[src/rtl/if_fetch_unit.sv]
// Instruction-fetch stage: one PC register, a one-word hold buffer and a pending-redirect slot.
// Optional macro IF_ADEL_CHECK_EN adds an instruction address-error check on the fetch PC.
module if_fetch_unit (
  input  logic        clk,
  input  logic        reset,
  input  logic        en,
  input  logic        redirect,
  input  logic [31:0] redirect_pc,
  output logic        im_req,
  output logic [31:0] im_addr,
  input  logic        im_ready,
  input  logic [31:0] im_rdata,
  output logic [31:0] F_pc,
  output logic [31:0] F_instr,
  output logic        F_valid,
  output logic        F_exc_adel
);

  typedef enum logic {
    FETCH = 1'b0,
    HOLD  = 1'b1
  } state_e;

  localparam logic [31:0] RESET_PC = 32'h0000_3000;

  state_e      state_q, state_d;
  logic [31:0] pc_q, pc_d;
  logic [31:0] buf_q, buf_d;
  logic        pend_valid_q, pend_valid_d;
  logic [31:0] pend_pc_q, pend_pc_d;
  logic        adel_s;
  logic        advance_s;
  logic [31:0] pc_next_s;

`ifdef IF_ADEL_CHECK_EN
  function automatic logic adel_f(input logic [31:0] addr);
    return (addr[1:0] != 2'b00) || (addr < 32'h0000_3000) || (addr > 32'h0000_6FFC);
  endfunction

  assign adel_s = adel_f(pc_q);
`else
  assign adel_s = 1'b0;
`endif

  assign im_addr   = {pc_q[31:2], 2'b00};
  assign F_pc      = pc_q;
  assign advance_s = F_valid && en;

  // Presentation outputs; forced quiet while reset is held low.
  always_comb begin
    im_req     = 1'b0;
    F_valid    = 1'b0;
    F_instr    = im_rdata;
    F_exc_adel = 1'b0;
    if (!reset) begin
      F_instr = 32'd0;
    end else begin
      case (state_q)
        FETCH: begin
          if (adel_s) begin
            F_valid    = 1'b1;
            F_instr    = 32'd0;
            F_exc_adel = 1'b1;
          end else begin
            im_req  = 1'b1;
            F_valid = im_ready;
            F_instr = im_rdata;
          end
        end
        HOLD: begin
          F_valid = 1'b1;
          F_instr = buf_q;
        end
        default: begin
          F_instr = 32'd0;
        end
      endcase
    end
  end

  // Redirect wins over a parked redirect, which wins over sequential fetch.
  always_comb begin
    pc_next_s = pc_q + 32'd4;
    if (redirect) begin
      pc_next_s = redirect_pc;
    end else if (pend_valid_q) begin
      pc_next_s = pend_pc_q;
    end else begin
      pc_next_s = pc_q + 32'd4;
    end
  end

  // Next-state: advance, capture into the hold buffer, or park a redirect.
  always_comb begin
    state_d      = state_q;
    pc_d         = pc_q;
    buf_d        = buf_q;
    pend_valid_d = pend_valid_q;
    pend_pc_d    = pend_pc_q;
    if (advance_s) begin
      state_d      = FETCH;
      pc_d         = pc_next_s;
      pend_valid_d = 1'b0;
    end else begin
      case (state_q)
        FETCH: begin
          if (im_ready && !adel_s) begin
            buf_d   = im_rdata;
            state_d = HOLD;
          end else begin
            state_d = FETCH;
          end
        end
        HOLD: begin
          state_d = HOLD;
        end
        default: begin
          state_d = FETCH;
        end
      endcase
      if (redirect) begin
        pend_valid_d = 1'b1;
        pend_pc_d    = redirect_pc;
      end else begin
        pend_valid_d = pend_valid_q;
      end
    end
  end

  // State registers.
  always_ff @(posedge clk or negedge reset) begin
    if (!reset) begin
      state_q      <= FETCH;
      pc_q         <= RESET_PC;
      buf_q        <= 32'd0;
      pend_valid_q <= 1'b0;
      pend_pc_q    <= 32'd0;
    end else begin
      state_q      <= state_d;
      pc_q         <= pc_d;
      buf_q        <= buf_d;
      pend_valid_q <= pend_valid_d;
      pend_pc_q    <= pend_pc_d;
    end
  end

endmodule

[config.mk]
export PLATFORM = asap7
export DESIGN_NAME = if_fetch_unit
export DESIGN_NICKNAME = d
export VERILOG_FILES = /design/src/rtl/if_fetch_unit.sv
export SDC_FILE = /design/constraint.sdc
export NUM_CORES = 1
export LEC_CHECK = 0
export ABC_CLOCK_PERIOD_IN_PS = 290
export BUFFER_PORTS_ARGS = -buffer_cell BUFx4_ASAP7_75t_R
export CORE_ASPECT_RATIO = 1.1
export CORE_MARGIN = 1
export CORE_UTILIZATION = 50
export CORNER = BC
export CTS_CLUSTER_DIAMETER = 20
export DETAILED_ROUTE_END_ITERATION = 7
export PLACE_DENSITY = 0.84
export SETUP_SLACK_MARGIN = 15.0
export SYNTH_ARGS = -nofsm -noshare
export SYNTH_HDL_FRONTEND = slang
export SYNTH_SLANG_ARGS = --single-unit
export TNS_END_PERCENT = 1
[constraint.sdc]
# times in ps, capacitances in fF
create_clock -name clk -period 290 [get_ports clk]
set_input_delay 29 -clock clk [delete_from_list [all_inputs] [get_ports clk]]
set_output_delay 29 -clock clk [all_outputs]
set_load 1 [all_outputs]
==> results of run 1 <==
-- logic make-up after synthesis --
group                     after synthesis  share of synthesized area, %
AOI/OAI and AO/OA                     212                         25.80
and+or+nand+nor                       197                         20.72
buffers and inverters                 130                         9.669
DFF                                    98                         42.77
xor gates and xnor gates                5                        0.9401
other                                   2                        0.1007
-- placed cells by master, fill, tap and decap left out, drive strengths merged, types with 9 or more instances in the layout --
| cell type | instances |
|---|---|
| BUF | 261 |
| DFFASRHQN | 98 |
| TIEHI | 98 |
| AO21 | 90 |
| NOR2 | 71 |
| INV | 52 |
| OA211 | 49 |
| NAND2 | 45 |
| OAI21 | 24 |
| OR3 | 24 |
| OA21 | 22 |
| AND3 | 15 |
| OR4 | 14 |
| OR2 | 11 |
| AO221 | 9 |
-- worst max path at each step --
| stage | start | to | slack, ps | cells after the start |
|---|---|---|---|---|
| after floorplan | F_pc[4]$_DFFE_PN0P_ | F_pc[30]$_DFFE_PN0P_ | 43 | 7 |
| after global placement | F_pc[4]$_DFFE_PN0P_ | F_pc[30]$_DFFE_PN0P_ | 36 | 6 |
| after detailed placement | F_pc[4]$_DFFE_PN0P_ | F_pc[30]$_DFFE_PN0P_ | 34 | 6 |
| after CTS | state_q$_DFF_PN0_ | F_instr[11] | 17 | 5 |
| after global routing | state_q$_DFF_PN0_ | F_instr[16] | 19 | 5 |
| final | state_q$_DFF_PN0_ | F_instr[27] | 21 | 5 |
-- registers in the layout, summed over array words and instances, names as in the netlist --
signal	cells
pend_pc_q	32
F_pc	32
state_q	1
pend_valid_q	1
buf_q	32
-- worst max-delay path: stages (launching register included) --
cell and delay, ps:
DFFASRHQNx1 57, INVx2 10, BUFx4f 36, NAND2x1 25
OA211x2 23, BUFx4 18
-- final cells by class --
cell class	instances	area [µm²]	area share (%)
Multi-Input combinational cell	414	41.23	36.34
Tap cell	100	2.916	2.570
Timing Repair Buffer	249	23.53	20.74
Clock buffer	12	1.443	1.272
Clock inverter	4	0.5978	0.5269
Tie cell	101	4.418	3.894
Inverter	49	2.158	1.902
Sequential cell	98	37.15	32.75
-- what timing repair did --
item,4_1_cts,5_1_grt
setup endpoints to repair,0,30
setup buffers,0,0
hold buffers,66,0
hold endpoints to repair,72,0
gates resized for setup,0,2
-- report_power, final --
group	leakage (nW)	internal (mW)	total, mW	switching, mW
Clock	1.45	0.131	0.310	0.178
Sequential	11.4	0.566	0.673	0.107
Combinational	44.1	0.405	0.690	0.285
-- routing by layer --
metal / vias to the layer above / GRT usage, %
M4: 84 / 3.140
M5: 0 / 2.748
M3: 561 / 20.30
M7: - / 0
M6: 0 / 0
M2: 3803 / 24.01
M1: 2653 / -
==> impl_results.md, run 1 <==
* Endpoints failing hold at 0
* Vias in the first global route at 6,252
* WL per Instance at around 1.9 µm
* Leak at around 57 nW
* Post-synth top area share at 42.77%
* Final min period at roughly 270 ps
* Final Instance Count excl. Fillers at a little over 1,000
* Mapped Cells at about 640
* Total CTS buffers at 9
* Routability cong. at between 0.5 and 0.6
* DR top layer: M5
* Netlist cell types at 38
* Fillers at 868
* Syn Std Cell Area at approximately 87 µm²
* Fmax at between 3000 and 4000 MHz
* Worst reg2reg path depth at 6
* DR WL M4 at about 260 µm
* Worst-Skew Late Latency at about 50 ps
* DRT antenna net count at 0
* Pwr Density at around 15,000 nW/µm²
* Clock sinks at approximately 100
* Worst setup SP type: register
* Core area at about 170 µm²
* Hold crit path type: in2async
* Async set-reset flop share out of synthesis at 100.0%
* CTS Root Cell: BUFx4
* Cell count after placement at approximately 950
* Syn_area_per_cell at 0.1349 µm²
* Largest net degree at the start of global routing at between 60 and 70
* Diode count at 0
* VDD IR max at between 0.004 and 0.005 V
* Global route overflow at 0
* I/O Pins at 168
* Period utilisation layout at 92.76%
* RSZ-0062 raised after global routing: no
* Worst slew pin tran at between 100 and 150 ps
* Critical path required time at 261 ps
* Top FF cell, synth: DFFASRHQNx1
* Worst-path clk slew at approximately 22 ps
* Status: finished clean
* Worst hold slack at about 3.2 ps
* Total negative slack at 0 ps
* Slew Viols, Final at 0
* Final setup violation count at 0
* Final Core Density at 67.08%
* Area leader, netlist: DFFASRHQNx1
* TritonCTS clock tree: done
* Rows at 50
* Worst Setup End Kind: primary output
* Final WL at 1924 µm
* Crit path DAT at about 240 ps
* R2R Setup Slk at ~26 ps
* Area contributors post-synth: DFFASRHQNx1 (43%), AO21x1 (9.1%), NOR2x1 (7.2%), OA211x2 (6.6%), BUFx2 (6.1%)
* Synth cell count leaders: DFFASRHQNx1 (98), AO21x1 (90), BUFx2 (73), NOR2x1 (71)
* Share of layout cells above drive strength 1 at about two fifths
* Pre-CTS setup slack at ~34 ps
* MaxCap Viol Count at 0
* Slew HR at between 60% and 70%
* CP max FO at 63
* H-Tree Depth at 3
* Vias at a little over 7,000
* Worst r2r src: F_pc[4]$_DFFE_PN0P_
* Maximum clock insertion buffer count at 2
* Most frequent cell after synthesis: DFFASRHQNx1
* Placed Area at 106.6 µm²
* Critical path type: reg2out
* Fin worst setup slack at 20.98 ps
* Synth-to-Final Area Change at 30.62%
* Flop and latch count out of synthesis at between 90 and 100
* Global Route Usage Sum at 10.24%
* Wl on M2 at around 670 µm
* IO buf count at between 150 and 200
* Full die area at 230.5 µm²
* Die W at around 15 µm
* Post-synthesis sequential area ratio at 42.77%
* Yosys warnings at 1
* Iter 0 DRT Violations at about 280
* Final HPWL from detailed placement at roughly 1400 µm
* Initial Util at approximately 50%
* Vias per inst at approximately 7
* Worst flop-to-flop path endpoint: F_pc[30]$_DFFE_PN0P_
* Post-route cell area at between 100 and 150 µm²
* Pre-antenna DRT Iters at 6
* DRC viols at 0
* First-pass GRT wire length at a little over 3000 µm
* M3 Wirelength at 917 µm
* Tot Pwr at roughly 1.7 mW
* Fin Clk Skew at 4.179 ps
* Final #Nets at a little under 1,000
* Vert. Die Dim at around 16 µm
Power figures use the tool's default switching activity.
==> run 2, diff against run 1 <==
ABC_AREA = 1   (was default)
REMOVE_ABC_BUFFERS = 1   (was default)
==> run 2 against run 1 <==
Effect of this change:
- critical path depth grew 3
- non-clock buffer count shrank 7
- final cell count grew 5.8%
- sequential power grew 1%
- clock skew shrank 0.68 ps
- critical endpoint is now buf_q[3]$_DFFE_PN0P_
==> impl_results.md, run 2 <==
* MaxCap Viol Count at 0 (unchanged)
* Die W at 15.08 µm (+3.5%)
* CTS Root Cell: BUFx4
* Area taken by multi-input logic gates at 48.10 µm² (+17%)
* VDD IR max at 0.003927 V (-5.3%)
* IO buf count at 164 (unchanged)
* Post-route cell area at 119.3 µm² (+5.2%)
* DRT antenna net count at 0 (unchanged)
* Vert. Die Dim at 16.38 µm (+3.5%)
* RSZ-0062 raised after global routing: no
* Setup Buffers After CTS at 0 (unchanged)
* Netlist cell types at 32 (-16%)
* Post-synth top area share at 39.51% (-3.3 points)
* Crit path DAT at 310 ps (+70 ps)
* Total CTS buffers at 9 (unchanged)
* Worst-path clk slew at 23 ps (about the same)
* Register Area at 37.15 µm² (unchanged)
* CP max FO at 64 (+1.6%)
* Worst setup SP type: register
* Iter 0 DRT Violations at 110 (-61%)
* Final min period at 263.9 ps (-5.140 ps)
* Fin Clk Skew at 3.495 ps (-0.6838 ps)
* Flop and latch count out of synthesis at 98 (unchanged)
* TritonCTS clock tree: done
* Fillers at 974 (+12%)
* Largest net degree at the start of global routing at 71 (+11%)
* Final HPWL from detailed placement at 1510 µm (+8.1%)
* Pre-antenna DRT Iters at 4 (-2)
* H-Tree Depth at 3 (unchanged)
* Pre-CTS setup slack at 35.37 ps (+1.035 ps)
* Yosys warnings at 1 (unchanged)
* Rows at 52 (+4.0%)
* Most frequent cells in the layout: BUFx4 (173), NOR2x1 (117), DFFASRHQNx1 (98), TIEHIx1 (98), AO21x1 (94)
* Synth-to-Final Area Change at 26.87%
* Most frequent cell after synthesis: NOR2x1
* Diode count at 0 (unchanged)
* Synth cell count leaders: NOR2x1 (117), DFFASRHQNx1 (98), AO21x1 (94), NAND2x1 (75), BUFx2 (71)
* Cell count after placement at 1,004 (+6.2%)
* Final WL at 2063 µm (+7.2%)
* Fin worst setup slack at 26.12 ps (+5.140 ps)
* First-pass GRT wire length at 3298 µm (+7.3%)
* Clock sinks at 98 (unchanged)
* Area contributors post-synth: DFFASRHQNx1 (40%), NOR2x1 (11%), AO21x1 (8.7%), OAI21x1 (7.6%), NAND2x1 (7.0%)
* Worst slew pin tran at 130.8 ps (+4.947 ps)
* Full die area at 247.0 µm² (+7.2%)
* Final Instance Count excl. Fillers at 1,087 (+5.8%)
* Leak at 57.25 nW (+0.44%)
* Tot Pwr at 1.699 mW (+1.6%)
* Top FF cell, synth: DFFASRHQNx1
* Hold crit path type: in2reg
* Maximum clock insertion buffer count at 2 (unchanged)
* Placed Area at 112.6 µm² (+5.7%)
* Slew HR at 59.13% (-1.5 points)
* Mapped Cells at 705 (+9.5%)
* Endpoints failing hold at 0 (unchanged)
* Vias in the first global route at 6,924 (+11%)
* Core area at 182.7 µm² (+8.0%)
* DRC viols at 0 (unchanged)
* I/O Pins at 168 (unchanged)
* Area leader, netlist: DFFASRHQNx1
* Routability cong. at 0.5519 (-3.2%)
* Critical path type: reg2reg
* Initial Util at 51.46% (+0.11 points)
* Pwr Density at 14,240 nW/µm² (-3.4%)
* Fmax at 3790 MHz (+1.9%)
* Global route overflow at 0 (unchanged)
* Share of layout cells above drive strength 1 at 35.20% (-4.4 points)
* Worst hold slack at 5.301 ps (+2.150 ps)
* Worst Setup End Kind: register
* Critical path required time at 337 ps (+76 ps)
* Worst-Skew Late Latency at 51 ps (about the same)
* Syn Std Cell Area at 94.03 µm² (+8.3%)
* Post-synthesis sequential area ratio at 39.51% (-3.3 points)
* Most common cell after layout, fill and taps aside: BUFx4
* Period utilisation layout at 90.99% (-1.8 points)
* Final #Nets at 1,047 (+5.7%)
* Vias at 7,197 (+1.4%)
* Syn_area_per_cell at 0.1334 µm² (-1.1%)
* WL per Instance at 1.898 µm (+1.3%)
* Final setup violation count at 0 (unchanged)
* Slew Viols, Final at 0 (unchanged)
* Global Route Usage Sum at 10.23% (about the same)
* Status: finished clean
* Async set-reset flop share out of synthesis at 100.0% (unchanged)
* Vias per inst at 6.621 (-4.2%)
## run 2: through the flow
step	TNS, ps	util, %
floorplan	-8188	-
global placement	0	61.65
detailed placement	0	61.65
CTS	0	65.26
global route	0	65.29
finish	0	65.29
## run 2: timing repair
item / 4_1_cts / 5_1_grt
hold buffers: 67 / 0
hold endpoints to repair: 94 / 0
setup endpoints to repair: 10 / 20
gates resized for setup: 1 / 3
## run 2: cell type report
class | count | area share, %
Clock buffer | 11 | 1.063
Clock inverter | 5 | 0.3667
Inverter | 45 | 1.736
Multi-Input combinational cell | 481 | 40.32
Sequential cell | 98 | 31.14
Tap cell | 104 | 2.542
Tie cell | 101 | 3.703
Timing Repair Buffer | 242 | 19.13
## run 2: per-layer routing
layer	wire, µm	part of all wire, %	track usage, %
M3	1023	50	20.97
M6	0	0	0
M5	59	2.9	2.383
M2	734	36	21.89
M4	245	12	4.773
M7	0	0	0
## run 2: cells by family after synthesis
family                 share of synthesized area [%]
AO/OA/AOI/OAI                                  28.22
XOR/XNOR                                       1.706
buffers and inverters                          9.242
flip-flops                                     39.51
other                                        0.09304
AND/OR/NAND/NOR                                21.23
## run 2: worst paths after layout
check                                startpoint                    end  slack, ps  cells after the start
min in group asynchronous                 reset  buf_q[15]$_DFFE_PN0P_         13                      3
max in group asynchronous                 reset   F_pc[12]$_DFFE_PN1P_        204                      3
setup reg to reg              state_q$_DFF_PN0_   buf_q[3]$_DFFE_PN0P_         26                      8
hold reg to reg            F_pc[10]$_DFFE_PN0P_   F_pc[10]$_DFFE_PN0P_         45                      1
setup / recovery              state_q$_DFF_PN0_   buf_q[3]$_DFFE_PN0P_         26                      8
hold / removal                      im_rdata[5]   buf_q[5]$_DFFE_PN0P_          5                      3
## run 2: worst max-delay path, cell delays in order (launching register included)
cell and delay [ps]:
DFFASRHQNx1 53, INVx2 12, OAI21x1 12, INVx2 18
AND2x2 35, INVx5 15, AND3x4 54, NOR2x1 16
AO21x1 19
## run 2: power breakdown
part / total (mW) / switching [mW] / internal, mW
Sequential: 0.681 / 0.126 / 0.555
Clock: 0.302 / 0.185 / 0.117
Combinational: 0.716 / 0.312 / 0.404
Total: 1.70 / 0.622 / 1.08
==> run 3, diff against run 2 <==
CORE_UTILIZATION = 56   (was 50)
PLACE_DENSITY = 0.91   (was 0.84)
==> run 3 against run 2 <==
Effect of this change:
- cell area is essentially flat
- via count grew 2.5%
- setup slack lost 13 ps
- non-clock buffer count shrank 1
- final cell count shrank 0.46%
==> impl_results.md, run 3 (synthesis gave the netlist of run 2 again) <==
* Worst flop-to-flop path endpoint: buf_q[15]$_DFFE_PN0P_
* H-Tree Depth at 3 (unchanged)
* Switching share of total power at 35.39% (-1.2 points)
* Final WL at 2070 µm (+0.34%)
* Critical path type: reg2out
* Worst slew pin tran at 168.0 ps (+37.16 ps)
* Placed Area at 112.7 µm² (about the same)
* Worst reg2reg path depth at 9 (+1)
* Die W at 14.35 µm (-4.8%)
* Crit path DAT at 248 ps (-62 ps)
* Global Route Usage Sum at 11.34% (+1.1 points)
* IO buf count at 164 (unchanged)
* Most frequent cells in the layout: BUFx4 (173), NOR2x1 (117), DFFASRHQNx1 (98), TIEHIx1 (98), AO21x1 (94)
* Synth-to-Final Area Change at 26.86% (about the same)
* Final HPWL from detailed placement at 1479 µm (-2.0%)
* Cell count after placement at 1,001 (-0.30%)
* Largest net degree at the start of global routing at 92 (+30%)
* CTS Root Cell: BUFx4
* Routability cong. at 0.5662 (+2.6%)
* Worst-Skew Late Latency at 49 ps (about the same)
* CP startpoint: state_q$_DFF_PN0_
* Worst hold slack at 0.08445 ps (-5.217 ps)
* Total negative slack at 0 ps (unchanged)
* Diode count at 0 (unchanged)
* Final setup violation count at 0 (unchanged)
* Worst r2r src: state_q$_DFF_PN0_
* Final #Nets at 1,046 (-0.096%)
* Clock sinks at 98 (unchanged)
* MaxCap Viol Count at 0 (unchanged)
* Vias in the first global route at 6,965 (+0.59%)
* First-pass GRT wire length at 3372 µm (+2.2%)
* Logic gate share of total power at 41.9% (-0.2 points)
* CP max FO at 65 (+1.6%)
* Post-route cell area at 119.3 µm² (about the same)
* WL per Instance at 1.913 µm (+0.80%)
* Core area at 166.2 µm² (-9.0%)
* Fmax at 3610 MHz (-4.7%)
* Iter 0 DRT Violations at 187 (+70%)
* Crit path capture: F_instr[11]
* Most common cell after layout, fill and taps aside: BUFx4
* Pwr Density at 14,390 nW/µm² (+1.0%)
* Worst-path clk slew at 20 ps (-3 ps)
* Total CTS buffers at 9 (unchanged)
* Clock power frac at 18.3% (+0.5 points)
* Final Core Density at 71.76% (+6.5 points)
* Share of layout cells above drive strength 1 at 35.13% (-0.066 points)
* DRC viols at 0 (unchanged)
* Initial Util at 56.57% (+5.1 points)
* Internal power at 1.109 mW (+3.0%)
* RSZ-0062 raised after global routing: no
* Pre-antenna DRT Iters at 3 (-1)
* Leak at 57.42 nW (+0.30%)
* Worst setup SP type: register
* VDD IR max at 0.004785 V (+22%)
* Critical path required time at 261 ps (-76 ps)
* Fin Clk Skew at 3.035 ps (-0.4600 ps)
* Fillers at 806 (-17%)
* Maximum clock insertion buffer count at 2 (unchanged)
* Global route overflow at 0 (unchanged)
* Slew HR at 47.51% (-12 points)
* DRT antenna net count at 0 (unchanged)
* Vias at 7,375 (+2.5%)
* Net switching power at 0.6074 mW (-2.4%)
* Final Instance Count excl. Fillers at 1,082 (-0.46%)
* Flop pwr share at 39.8% (-0.3 points)
* Rows at 50 (-3.8%)
* Full die area at 223.8 µm² (-9.4%)
* Worst Setup End Kind: primary output
* Status: finished clean
* Endpoints failing hold at 0 (unchanged)
* Hold crit path type: in2async
* Setup Buffers After CTS at 0 (unchanged)
* Slew Viols, Final at 0 (unchanged)
* I/O Pins at 168 (unchanged)
* Vert. Die Dim at 15.59 µm (-4.8%)
* Period utilisation layout at 95.52% (+4.5 points)
* TritonCTS clock tree: done
* Final min period at 277.0 ps (+13.12 ps)
* R2R Setup Slk at 42 ps (+16 ps)
* Vias per inst at 6.816 (+2.9%)
run 3: cell types whose count changed in the layout (fill, tap and decap cells not counted):
cell / before / now
BUFx4f: 0 / 1
BUFx8: 2 / 4
INVx3: 2 / 1
INVx4: 1 / 0
INVx5: 3 / 1
run 3: power groups by stage:
stage               Sequential [mW]  Combinational, mW  Clock [mW]
floorplan                     0.683              0.441           0
global placement              0.692              0.687           0
detailed placement            0.691              0.696           0
CTS                           0.681              0.716       0.315
global route                  0.689              0.750       0.327
finish                        0.683              0.720       0.314
run 3: worst min path at each step:
stage | from | endpoint | slack (ps) | cells past startpoint
finish | reset | buf_q[14]$_DFFE_PN0P_ | 0.08 | 2
detailed placement | F_pc[7]$_DFFE_PN0P_ | F_pc[7]$_DFFE_PN0P_ | 46 | 1
floorplan | reset | F_pc[12]$_DFFE_PN1P_ | 3 | 0
global placement | F_pc[7]$_DFFE_PN0P_ | F_pc[7]$_DFFE_PN0P_ | 45 | 1
CTS | reset | buf_q[14]$_DFFE_PN0P_ | 5 | 2
global route | reset | buf_q[14]$_DFFE_PN0P_ | 3 | 2
run 3: per-layer routing:
layer	global-route usage (%)	vias to the layer above	wire, µm
M1	-	2749	-
M2	24.45	3982	701
M4	4.646	93	246
M6	0	0	0
M7	0	-	0
M5	3.044	2	76
M3	23.33	549	1046
run 3: metrics by stage:
| step | worst slack [ps] | total power [mW] |
|---|---|---|
| 2_1_floorplan | -134.7 | 1.125 |
| 3_3_place_gp | 54.66 | 1.378 |
| 3_5_place_dp | 49.28 | 1.387 |
| 4_1_cts | 15.50 | 1.712 |
| 5_1_grt | 16.14 | 1.767 |
| 6_report | 13.00 | 1.716 |
run 3: what timing repair did:
action / 4_1_cts / 5_1_grt
gates resized for setup: 0 / 2
setup endpoints to repair: 0 / 26
hold endpoints to repair: 86 / 0
hold buffers: 65 / 0
run 3: area by class of cell:
class                      count  area, µm²  share of cell area (%)
clock buffer                  15      1.764                   1.479
clock inverter                 1    0.07290                 0.06112
inverter                      45      2.070                   1.736
multi-input combinational    481      48.10                   40.33
sequential                    98      37.15                   31.15
tap                          100      2.916                   2.445
tie                          101      4.418                   3.704
timing repair buffer         241      22.79                   19.11
run 3: critical path: stages, from the launching register on:
cell,delay (ps)
DFFASRHQNx1,52
INVx2,12
BUFx4f,34
NAND2x1,11
OA211x2,30
BUFx4,20
